$ cat src/rtl/dmem_ctrl_if.sv
// Memory-stage request/response bundle plus the SRAM port of the data-memory responder.
interface dmem_ctrl_if #(
  parameter int unsigned ADDR_WIDTH = 12,
  parameter int unsigned DATA_WIDTH = 32
);
  // Pipeline side
  logic                  memread_M;
  logic                  memwrite_M;
  logic [2:0]            load_store_M;
  logic [31:0]           addr_M;
  logic [DATA_WIDTH-1:0] wdata_M;
  logic                  stall_mem;
  logic                  done;
  logic [DATA_WIDTH-1:0] load_data;
  logic                  misalign;

  // SRAM side
  logic                  ram_en;
  logic [3:0]            ram_we;
  logic [ADDR_WIDTH-1:0] ram_addr;
  logic [DATA_WIDTH-1:0] ram_wdata;
  logic [DATA_WIDTH-1:0] ram_rdata;

  // Controller view
  modport slave (
    input  memread_M, memwrite_M, load_store_M, addr_M, wdata_M, ram_rdata,
    output stall_mem, done, load_data, misalign, ram_en, ram_we, ram_addr, ram_wdata
  );

  // Pipeline + SRAM view
  modport master (
    output memread_M, memwrite_M, load_store_M, addr_M, wdata_M, ram_rdata,
    input  stall_mem, done, load_data, misalign, ram_en, ram_we, ram_addr, ram_wdata
  );
endinterface

$ cat src/rtl/dmem_ctrl.sv
// Data-memory responder: runs one load/store on a synchronous single-port SRAM,
// stalling the pipeline while the access is in flight.
module dmem_ctrl #(
  parameter int unsigned DATA_WIDTH  = 32,
  parameter int unsigned ADDR_WIDTH  = 12,
  parameter int unsigned WAIT_CYCLES = 1
) (
  input logic        clk,
  input logic        rst,
  dmem_ctrl_if.slave bus
);

  localparam int unsigned CNT_W = 4;

  typedef enum logic [1:0] {
    IDLE   = 2'd0,
    ACCESS = 2'd1,
    WAIT   = 2'd2,
    DONE   = 2'd3
  } state_t;

  localparam logic [1:0] SZ_B = 2'd0;
  localparam logic [1:0] SZ_H = 2'd1;
  localparam logic [1:0] SZ_W = 2'd2;

  state_t                state_q, state_d;

  logic                  req_c, bad_addr_c, accept_c, uns_in_c;
  logic [1:0]            size_in_c;

  logic                  st_q, uns_q;
  logic [1:0]            size_q, off_q;
  logic [ADDR_WIDTH-1:0] waddr_q;
  logic [DATA_WIDTH-1:0] wdata_q, load_data_q;
  logic [CNT_W-1:0]      cnt_q;

  logic [7:0]            byte_c;
  logic [15:0]           half_c;
  logic [DATA_WIDTH-1:0] ext_c, lanes_c;
  logic [3:0]            we_c;

  logic                  stall_c, mis_c, done_c, en_c;
  logic [3:0]            ram_we_c;
  logic [DATA_WIDTH-1:0] ram_wdata_c;

  // Address bits above the SRAM range are deliberately ignored (addresses wrap).
  logic                  unused_addr_bits;
  assign unused_addr_bits = ^bus.addr_M[31:ADDR_WIDTH+2];

  // Decode the incoming request: access size, signedness, alignment, acceptance.
  always_comb begin
    size_in_c = SZ_W;
    case (bus.load_store_M)
      3'b000, 3'b001, 3'b101: size_in_c = SZ_B;
      3'b010, 3'b011, 3'b110: size_in_c = SZ_H;
      default:                size_in_c = SZ_W;
    endcase
    uns_in_c   = (bus.load_store_M == 3'b001) || (bus.load_store_M == 3'b011);
    req_c      = bus.memread_M | bus.memwrite_M;
    bad_addr_c = ((size_in_c == SZ_H) && bus.addr_M[0]) ||
                 ((size_in_c == SZ_W) && (bus.addr_M[1:0] != 2'b00));
    accept_c   = (state_q == IDLE) && req_c && !bad_addr_c;
  end

  // State register.
  always_ff @(posedge clk or negedge rst) begin
    if (!rst) state_q <= IDLE;
    else      state_q <= state_d;
  end

  // Next-state logic; the store wins when both request strobes are high.
  always_comb begin
    state_d = state_q;
    case (state_q)
      IDLE:    if (accept_c) state_d = ACCESS;
      ACCESS:  state_d = st_q ? DONE : WAIT;
      WAIT:    if (cnt_q == CNT_W'(1)) state_d = DONE;
      DONE:    state_d = IDLE;
      default: state_d = IDLE;
    endcase
  end

  // Latch the request, run the read-latency counter and capture load data.
  always_ff @(posedge clk or negedge rst) begin
    if (!rst) begin
      st_q        <= 1'b0;
      uns_q       <= 1'b0;
      size_q      <= SZ_B;
      off_q       <= 2'b00;
      waddr_q     <= '0;
      wdata_q     <= '0;
      cnt_q       <= '0;
      load_data_q <= '0;
    end else begin
      if (accept_c) begin
        st_q    <= bus.memwrite_M;
        uns_q   <= uns_in_c;
        size_q  <= size_in_c;
        off_q   <= bus.addr_M[1:0];
        waddr_q <= bus.addr_M[ADDR_WIDTH+1:2];
        wdata_q <= bus.wdata_M;
      end
      if (state_q == ACCESS) begin
        cnt_q <= CNT_W'(WAIT_CYCLES);
      end else if (state_q == WAIT) begin
        cnt_q <= cnt_q - CNT_W'(1);
        if (cnt_q == CNT_W'(1)) load_data_q <= ext_c;
      end
    end
  end

  // Lane steering: byte enables and replicated store data, extended load data.
  always_comb begin
    byte_c = 8'(bus.ram_rdata >> {off_q, 3'b000});
    half_c = 16'(bus.ram_rdata >> {off_q[1], 4'b0000});
    case (size_q)
      SZ_B: begin
        ext_c   = uns_q ? {24'd0, byte_c} : {{24{byte_c[7]}}, byte_c};
        we_c    = 4'b0001 << off_q;
        lanes_c = {4{wdata_q[7:0]}};
      end
      SZ_H: begin
        ext_c   = uns_q ? {16'd0, half_c} : {{16{half_c[15]}}, half_c};
        we_c    = 4'b0011 << {off_q[1], 1'b0};
        lanes_c = {2{wdata_q[15:0]}};
      end
      default: begin
        ext_c   = bus.ram_rdata;
        we_c    = 4'b1111;
        lanes_c = wdata_q;
      end
    endcase
  end

  // Per-state outputs; stall and misalign look at the live request only in IDLE.
  always_comb begin
    stall_c     = 1'b0;
    mis_c       = 1'b0;
    done_c      = 1'b0;
    en_c        = 1'b0;
    ram_we_c    = 4'b0000;
    ram_wdata_c = '0;
    case (state_q)
      IDLE: begin
        if (req_c) begin
          mis_c   = bad_addr_c | (bus.memread_M & bus.memwrite_M);
          stall_c = !bad_addr_c;
        end
      end
      ACCESS: begin
        stall_c = 1'b1;
        en_c    = 1'b1;
        if (st_q) begin
          ram_we_c    = we_c;
          ram_wdata_c = lanes_c;
        end
      end
      WAIT:    stall_c = 1'b1;
      DONE:    done_c  = 1'b1;
      default: stall_c = 1'b0;
    endcase
  end

  assign bus.stall_mem = stall_c & rst;
  assign bus.misalign  = mis_c & rst;
  assign bus.done      = done_c;
  assign bus.ram_en    = en_c;
  assign bus.ram_we    = ram_we_c;
  assign bus.ram_addr  = waddr_q;
  assign bus.ram_wdata = ram_wdata_c;
  assign bus.load_data = load_data_q;

endmodule

$ cat src/flat_wrapper.sv
// flat-port wrapper written by rule: the top's interface ports become plain ports
module dmem_ctrl_flat 
#(
  parameter int unsigned DATA_WIDTH  = 32,
  parameter int unsigned ADDR_WIDTH  = 12,
  parameter int unsigned WAIT_CYCLES = 1
)
  (clk, rst, bus_memread_M, bus_memwrite_M, bus_load_store_M, bus_addr_M, bus_wdata_M, bus_ram_rdata, bus_stall_mem, bus_done, bus_load_data, bus_misalign, bus_ram_en, bus_ram_we, bus_ram_addr, bus_ram_wdata);
  dmem_ctrl_if #(.ADDR_WIDTH(ADDR_WIDTH), .DATA_WIDTH(DATA_WIDTH)) bus_i ();
  input logic clk;
  input logic rst;
  input wire logic [$bits(bus_i.memread_M)-1:0] bus_memread_M;
  input wire logic [$bits(bus_i.memwrite_M)-1:0] bus_memwrite_M;
  input wire logic [$bits(bus_i.load_store_M)-1:0] bus_load_store_M;
  input wire logic [$bits(bus_i.addr_M)-1:0] bus_addr_M;
  input wire logic [$bits(bus_i.wdata_M)-1:0] bus_wdata_M;
  input wire logic [$bits(bus_i.ram_rdata)-1:0] bus_ram_rdata;
  output wire logic [$bits(bus_i.stall_mem)-1:0] bus_stall_mem;
  output wire logic [$bits(bus_i.done)-1:0] bus_done;
  output wire logic [$bits(bus_i.load_data)-1:0] bus_load_data;
  output wire logic [$bits(bus_i.misalign)-1:0] bus_misalign;
  output wire logic [$bits(bus_i.ram_en)-1:0] bus_ram_en;
  output wire logic [$bits(bus_i.ram_we)-1:0] bus_ram_we;
  output wire logic [$bits(bus_i.ram_addr)-1:0] bus_ram_addr;
  output wire logic [$bits(bus_i.ram_wdata)-1:0] bus_ram_wdata;
  assign bus_i.memread_M = bus_memread_M;
  assign bus_i.memwrite_M = bus_memwrite_M;
  assign bus_i.load_store_M = bus_load_store_M;
  assign bus_i.addr_M = bus_addr_M;
  assign bus_i.wdata_M = bus_wdata_M;
  assign bus_i.ram_rdata = bus_ram_rdata;
  assign bus_stall_mem = bus_i.stall_mem;
  assign bus_done = bus_i.done;
  assign bus_load_data = bus_i.load_data;
  assign bus_misalign = bus_i.misalign;
  assign bus_ram_en = bus_i.ram_en;
  assign bus_ram_we = bus_i.ram_we;
  assign bus_ram_addr = bus_i.ram_addr;
  assign bus_ram_wdata = bus_i.ram_wdata;
  dmem_ctrl #(.DATA_WIDTH(DATA_WIDTH), .ADDR_WIDTH(ADDR_WIDTH), .WAIT_CYCLES(WAIT_CYCLES)) u_core (.clk(clk), .rst(rst), .bus(bus_i));
endmodule
$ cat config.mk
export PLATFORM = asap7
export DESIGN_NAME = dmem_ctrl_flat
export DESIGN_NICKNAME = d
export VERILOG_FILES = /design/src/rtl/dmem_ctrl_if.sv /design/src/rtl/dmem_ctrl.sv /design/src/flat_wrapper.sv
export SDC_FILE = /design/constraint.sdc
export NUM_CORES = 1
export LEC_CHECK = 0
export ABC_CLOCK_PERIOD_IN_PS = 250
export BUFFER_PORTS_ARGS = -buffer_cell BUFx4_ASAP7_75t_R
export CAP_MARGIN = 20
export CORE_UTILIZATION = 47
export CORNER = TC
export CTS_CLUSTER_DIAMETER = 15
export CTS_CLUSTER_SIZE = 8
export DETAILED_ROUTE_END_ITERATION = 12
export PLACE_DENSITY_LB_ADDON = 0.25
export SYNTH_ARGS = -nofsm -noshare
export SYNTH_HDL_FRONTEND = slang
export SYNTH_SLANG_ARGS = --single-unit
$ cat constraint.sdc
# times in ps, capacitances in fF
create_clock -name clk -period 250 [get_ports clk]
set_input_delay 37.5 -clock clk [delete_from_list [all_inputs] [get_ports clk]]
set_output_delay 37.5 -clock clk [all_outputs]
set_load 3 [all_outputs]
==> impl_metrics.toml, run 1 <==
[detailed_routing]
via_per_inst = 6.742
drtIter0Drc = 200
wl_per_cell_um = 2.170
wl_m3_um = 1093
wl_m2_um = 654
vias = 6546
totalWireLength_um = 2107
ant_nets = 0
drc_errors = 0
wl_m4_um = 264
dr.pass1.iters = 4

[worst_setup_path]
cp-start-kind = "flop"
max_stage_delay_ps = 83
r2r_start = "u_core.size_q[0]"
worst-endpoint-required_ps = 213
ff2ff_path_depth = 7
crit_path_end_kind = "output pin"
critical_path.top_delay_family = "flip-flops"
ff2ff_setup_slack_ps = -35
crit_chain = "BUFx3, OR2x2, OA211x2, AOI211x1, BUFx4f"
criticalPathCategory = "flop to output pin"
critical_path.slowest_cell = "DFFASRHQNx1"
path_max_fanout = 5
reg2reg_to = "u_core.bus.load_data[22]"
arrival_ps = 285
path_buf_inv = 2

[place]
place.gp.congestion = 0.5742
dpl_cell_area_sq_um = 100.0
numPortBuffers = 168
dpl.cell_count = 882
pre_cts_slack_ps = -20.96
dp_hpwl_um = 1442

[clock_tree]
numCtsBuffers = 9
clock_latency_ps = 66
clkTransAtPathRegs_ps = 28
cts_root_buf = "BUFx4"
clk_path_buf_depth = 2
cts_tree = "built"
htree_levels = 3
clock_sinks = 88

[worst_hold_path]
hp-start = "bus_ram_rdata[26]"
hp-class = "primary input to flop"
hold_depth = 3
min_to = "u_core.bus.load_data[10]"

[finish]
nNetsFinal = 980
fin_cells = 971
drive_gt1_share_pct = 50.40
final_cell_mix = "139 x BUFx4, 88 x DFFASRHQNx1, 88 x TIEHIx1"
fill_cells = 682
area_growth_pct = 58.08
final_common_cell = "BUFx4"
finalInstanceArea_sq_um = 115.0
diodes = 0

[die]
rows = 45
die_y_um = 14.44
initial_utilization_pct = 48.42
dieArea_sq_um = 208.5
chipWidth_um = 14.44
pin_count = 187
coreArea_sq_um = 150.2

[grt]
grt-ovfl-total = 0
grt_use_total_pct = 12.02
grt_max_degree = 81
grt_pass1_vias = 6256
grt_pass1_wl_um = 3177

[power_and_ir_drop]
power_frac_seq_pct = 28.7
p_switching_w = 0.001210
p_leak_nw = 109.8
pwr-share-comb_pct = 63.6
ir_worst_vdd_mv = 6.304
swShare_pct = 40.03
power_frac_clock_pct = 7.7
totalPowerFinal_w = 0.003022
power_density_nw_per_um2 = 26280
intPower_w = 0.001812

[sta]
relSlewSlack_pct = 55.67
fin_crit_ps = 322.3
drv_slew = 0
fin_crit_sh_pct = 128.9
worst_clock_skew_ps = 4.241
tightestPinTransition_ps = 141.8
finalSetupViolations = 121
final_hold_viol_count = 0
grt_setup_unrepaired = "yes"
max_freq_mhz = 3102
fin_ws_ps = -72.32

[synth]
ys_seq_elements = 88
ys_seq_area_share_pct = 45.85
ys_top_cells_by_area = "DFFASRHQNx1 46%, AO21x1 8.3%, AND2x2 7.1%"
netlist_instances = 519
yosys_warnings = 1
netlist.area_leader.share_pct = 45.85
synth.cell_area_sq_um = 72.75
ys_types = 27
synth_largest_area_cell = "DFFASRHQNx1"
post_synth.cell_area_avg_sq_um = 0.1402

[run_status]
outcome = "finished, violations left"
violations = "setup timing"

[flow_run]
drv_cap = 0
-- worst max path at each step --
stage | startpoint | to | slack [ps] | depth (start not counted)
floorplan | u_core.off_q[1] | u_core.bus.load_data[21] | -24 | 7
global placement | u_core.state_q[0] | u_core.wdata_q[14] | -17 | 7
detailed placement | u_core.state_q[1] | u_core.bus.load_data[14] | -21 | 5
CTS | u_core.size_q[0] | bus_ram_wdata[24] | -72 | 5
global route | u_core.size_q[0] | bus_ram_wdata[24] | -81 | 5
finish | u_core.size_q[0] | bus_ram_wdata[24] | -72 | 5
-- through the flow --
| stage | hold slack [ps] | TNS [ps] | utilization, % |
|---|---|---|---|
| after floorplan | 16.34 | -503.5 | - |
| final | 3.624 | -4088 | 76.55 |
| after detailed placement | 43.80 | -833.2 | 66.56 |
| after global routing | 0.4305 | -4886 | 76.55 |
| after global placement | 43.39 | -560.6 | 66.56 |
| after CTS | 0.2872 | -3571 | 74.16 |
-- layout make-up --
class | count | area (sq um) | area share, %
repair buffers | 294 | 33.90 | 29.48
inverters | 75 | 3.441 | 2.992
multi-input cells | 321 | 36.36 | 31.62
clock buffers | 9 | 0.9185 | 0.7987
well taps | 90 | 2.624 | 2.282
clock inverters | 6 | 0.5540 | 0.4817
flip-flops and latches | 88 | 33.36 | 29.01
tie cells | 88 | 3.849 | 3.347
-- cells in the mapped netlist (all sizes together) --
cell type,instances
AND4,4
OR2,8
AND3,16
AOI211,9
NOR2,10
INV,75
OR4,2
DFFASRHQN,88
NAND2,28
OAI21,10
AO21,69
XNOR2,2
OR3,4
MAJ,1
OA21,10
OA211,25
AND2,59
AOI22,24
XOR2,1
AO222,7
TIEHI,1
AO32,4
BUF,34
AOI21,28
-- sequential cells by signal, indices dropped and copies added (netlist names) --
register              count
u_core.bus.ram_addr      12
u_core.off_q              2
u_core.size_q             2
u_core.wdata_q           32
u_core.uns_q              1
u_core.st_q               1
u_core.state_q            2
u_core.bus.load_data     32
u_core.cnt_q              4
-- what timing repair did --
action	4_1_cts	5_1_grt
pin swaps	13	26
hold buffers	29	5
setup endpoints to repair	109	124
setup buffers	20	11
hold endpoints to repair	36	7
gates cloned	10	4
resized for setup	138	46
-- cells by family (layout without fill, tap and decap cells) --
| logic type | after synthesis | count (layout) | synth area share [%] |
|---|---|---|---|
| adder cells (fa/ha/maj) | 1 | 1 | 0.1804 |
| buffers and inverters | 109 | 384 | 8.277 |
| AND/OR/NAND/NOR | 131 | 131 | 15.87 |
| AO/OA/AOI/OAI | 186 | 186 | 29.10 |
| other | 1 | 88 | 0.06012 |
| flip-flops | 88 | 88 | 45.85 |
| XOR/XNOR | 3 | 3 | 0.6613 |
-- power groups by stage --
| stage | Combinational [W] | Clock (W) | Sequential (W) |
|---|---|---|---|
| after floorplan | 0.00113 | 0 | 0.000861 |
| after global placement | 0.00159 | 0 | 0.000871 |
| after detailed placement | 0.00161 | 0 | 0.000876 |
| after CTS | 0.00182 | 0.000233 | 0.000862 |
| after global routing | 0.00199 | 0.000246 | 0.000880 |
| final | 0.00192 | 0.000232 | 0.000868 |
-- routing by layer --
metal  track usage [%]  vias to the layer above  share of wire (%)
M7                   0                        -                  0
M6                   0                        0                  0
M5               4.695                        2                4.5
M4               4.168                       98                 13
M3               25.52                      535                 52
M2               24.34                     3528                 31
M1                   -                     2383                  -
-- worst reg2reg max path, stage by stage (launching register included) --
cell	delay [ps]
DFFASRHQNx1	81
BUFx2	36
BUFx3	22
AND3x1	24
AO32x1	34
OAI21x1	19
BUFx3	32
AOI22x1	18
No activity file was read; power rests on OpenSTA's default activity.
==> inputs of run 2 (changes only) <==
--- a/config.mk
+++ b/config.mk
@@ -5,10 +5,11 @@
 export SDC_FILE = /design/constraint.sdc
 export NUM_CORES = 1
 export LEC_CHECK = 0
+export ABC_AREA = 1
 export ABC_CLOCK_PERIOD_IN_PS = 250
 export BUFFER_PORTS_ARGS = -buffer_cell BUFx4_ASAP7_75t_R
 export CAP_MARGIN = 20
-export CORE_UTILIZATION = 47
+export CORE_UTILIZATION = 48
 export CORNER = TC
 export CTS_CLUSTER_DIAMETER = 15
 export CTS_CLUSTER_SIZE = 8
==> run 2 against run 1 <==
  * Via count rose by 9.5%
  * First-iteration DRC count is 17% lower
  * Sequential power fell by 0.7%
  * Total power is 12% higher
  * The flow still finishes with violations (setup timing)
  * Cell area grew 9.8%
  * Clock skew up 0.49 ps
  * Critical path depth rose by 2
==> impl_metrics.toml, run 2 <==
[grt]
grt_pass1_wl_um = 3281
grt.busiest_layer = "M3"
grt_max_degree = 53
grtUsagem4_pct = 3.145
use_m3_pct = 23.98
grt_pass1_vias = 6783
grt_use_m2_pct = 23.78
grt_use_total_pct = 11.31
grt-ovfl-total = 0

[synth]
synth-adder-area-share_pct = 0
synth_simple_gate_area_share_pct = 20.07
netlist_instances = 629
synth_comb_area_leader = "compound AO/OA/AOI/OAI gates"
synth_flop_cell = "DFFASRHQNx1"
ys_seq_area_share_pct = 41.19
ys_seq_elements = 88
synth_largest_area_cell = "DFFASRHQNx1"
synth-xor-area-share_pct = 0
yosys_warnings = 1
yosys-top-cells-count = "127 x INVx1, 88 x DFFASRHQNx1, 60 x AND2x2"
ys_types = 29
synth_most_common_cell = "INVx1"
ys_top_cells_by_area = "DFFASRHQNx1 41%, OAI21x1 8.1%, AOI21x1 7.9%"
netlist.area_leader.share_pct = 41.19
synth.cell_area_sq_um = 80.99
synth-compound-area-share_pct = 26.75
async_reset_ff_share_pct = 100.0
post_synth.cell_area_avg_sq_um = 0.1288

[clock_tree]
clock_latency_ps = 67
cts_root_buf = "BUFx4"
clk_path_buf_depth = 2
numCtsBuffers = 9
cts_tree = "built"
clkTransAtPathRegs_ps = 26
htree_levels = 3
clock_sinks = 88

[finish]
area_growth_pct = 55.91
fin_cells = 1118
final_common_cell = "BUFx4"
drive_gt1_share_pct = 44.73
final_cell_mix = "153 x BUFx4, 122 x INVx1, 88 x DFFASRHQNx1, 88 x TIEHIx1, 71 x BUFx2"
finalInstanceArea_sq_um = 126.3
nNetsFinal = 1122
diodes = 0

[place]
dpl_cell_area_sq_um = 105.8
dp_hpwl_um = 1481
place.gp.congestion = 0.5685
dpl.cell_count = 986
numPortBuffers = 168

[run_status]
violations = "setup timing"
outcome = "finished, violations left"

[sta]
fin_crit_sh_pct = 129.8
worst_clock_skew_ps = 4.734
finalSetupViolations = 125
relSlewSlack_pct = 45.81
final_hold_viol_count = 0
max_freq_mhz = 3082
drv_slew = 0
fin_crit_ps = 324.5
grt_setup_unrepaired = "yes"
fin_ws_ps = -74.48
tightestPinTransition_ps = 173.4

[worst_setup_path]
cp-start-kind = "flop"
worst-endpoint-required_ps = 213
criticalPathCategory = "flop to output pin"
path_common_cell = "BUFx6f"
crit_path_end_kind = "output pin"
critical_path.slowest_cell = "DFFASRHQNx1"
arrival_ps = 287
max_stage_delay_ps = 64
crit_chain = "BUFx3, NAND2x2, BUFx6f, NOR2x2, AO21x1, OA21x2, BUFx6f"
path_max_fanout = 8

[detailed_routing]
vias = 7169
drc_errors = 0
dr.pass1.iters = 4
via_per_inst = 6.412
drtIter0Drc = 166
ant_nets = 0
totalWireLength_um = 2235
wl_per_cell_um = 1.999

[power_and_ir_drop]
p_leak_nw = 118.1
power_density_nw_per_um2 = 26690
ir_worst_vdd_mv = 7.768

[die]
coreArea_sq_um = 164.5
pin_count = 187
dieArea_sq_um = 224.7
initial_utilization_pct = 49.25
rows = 47
chipWidth_um = 14.99
die_y_um = 14.99

[flow_run]
drv_cap = 0

[worst_hold_path]
hp-class = "primary input to flop"
run 2: cells by family after synthesis:
group                  count (synthesis)
buffers and inverters                164
other                                  1
DFF                                   88
and+or+nand+nor                      183
AOI/OAI and AO/OA                    193
run 2: final cells by class:
cell class                      count  area [sq um]
Timing Repair Buffer              324         36.87
Fill cell                         718         38.19
Multi-Input combinational cell    378         41.55
Clock inverter                      1       0.07290
Tie cell                           88         3.849
Tap cell                           94         2.741
Clock buffer                       15         1.823
Inverter                          130         6.007
Sequential cell                    88         33.36
run 2: path summary, 6_finish.rpt:
| kind | startpoint | endpoint | slack [ps] | cells after the start |
|---|---|---|---|---|
| worst max register to register | u_core.state_q[0] | u_core.wdata_q[15] | -46 | 11 |
| worst max-delay path | u_core.size_q[1] | bus_ram_wdata[28] | -74 | 7 |
| min in group asynchronous | rst | u_core.wdata_q[17] | 10 | 3 |
| worst min-delay path | bus_ram_rdata[29] | u_core.bus.load_data[29] | 1 | 3 |
| max in group asynchronous | rst | u_core.wdata_q[11] | 168 | 3 |
| worst min register to register | u_core.wdata_q[19] | u_core.wdata_q[19] | 70 | 2 |
run 2: per-layer routing:
| metal | wire length [um] | part of all wire (%) |
|---|---|---|
| M4 | 270 | 12 |
| M7 | 0 | 0 |
| M5 | 99 | 4.4 |
| M3 | 1181 | 53 |
| M6 | 0 | 0 |
| M2 | 684 | 31 |
run 2: worst max-delay path, delay by kind of cell, from the launching register on:
kind / cells / cell delay, ps
DFF: 1 / 64
and+or+nand+nor: 2 / 29
buffers and inverters: 3 / 72
AOI/OAI and AO/OA: 2 / 51
run 2: what timing repair did:
item | 4_1_cts | 5_1_grt
setup buffers | 18 | 14
endpoints found under the setup margin | 75 | 108
endpoints found under the hold margin | 76 | 3
hold buffers | 66 | 3
pin swaps | 14 | 7
gates cloned | 9 | 7
resized for setup | 137 | 55
run 2: metrics by stage:
step	TNS, ps	setup slack (ps)	total power (W)	hold slack [ps]	utilization [%]
2_1_floorplan	-47.95	-4.047	0.002142	16.34	-
3_3_place_gp	-96.31	-7.970	0.002561	45.93	64.32
3_5_place_dp	-202.9	-11.95	0.002593	46.08	64.32
4_1_cts	-2598	-68.18	0.003170	0.1909	73.24
5_1_grt	-5938	-84.45	0.003476	-1.826	76.78
6_report	-5128	-74.48	0.003370	1.374	76.78
run 2: where the power goes:
group          switching (W)  internal [W]  total, W  leakage [nW]
Clock               0.000141      0.000134  0.000275          2.38
Combinational        0.00111       0.00113   0.00223           100
Sequential          0.000148      0.000714  0.000862          15.4
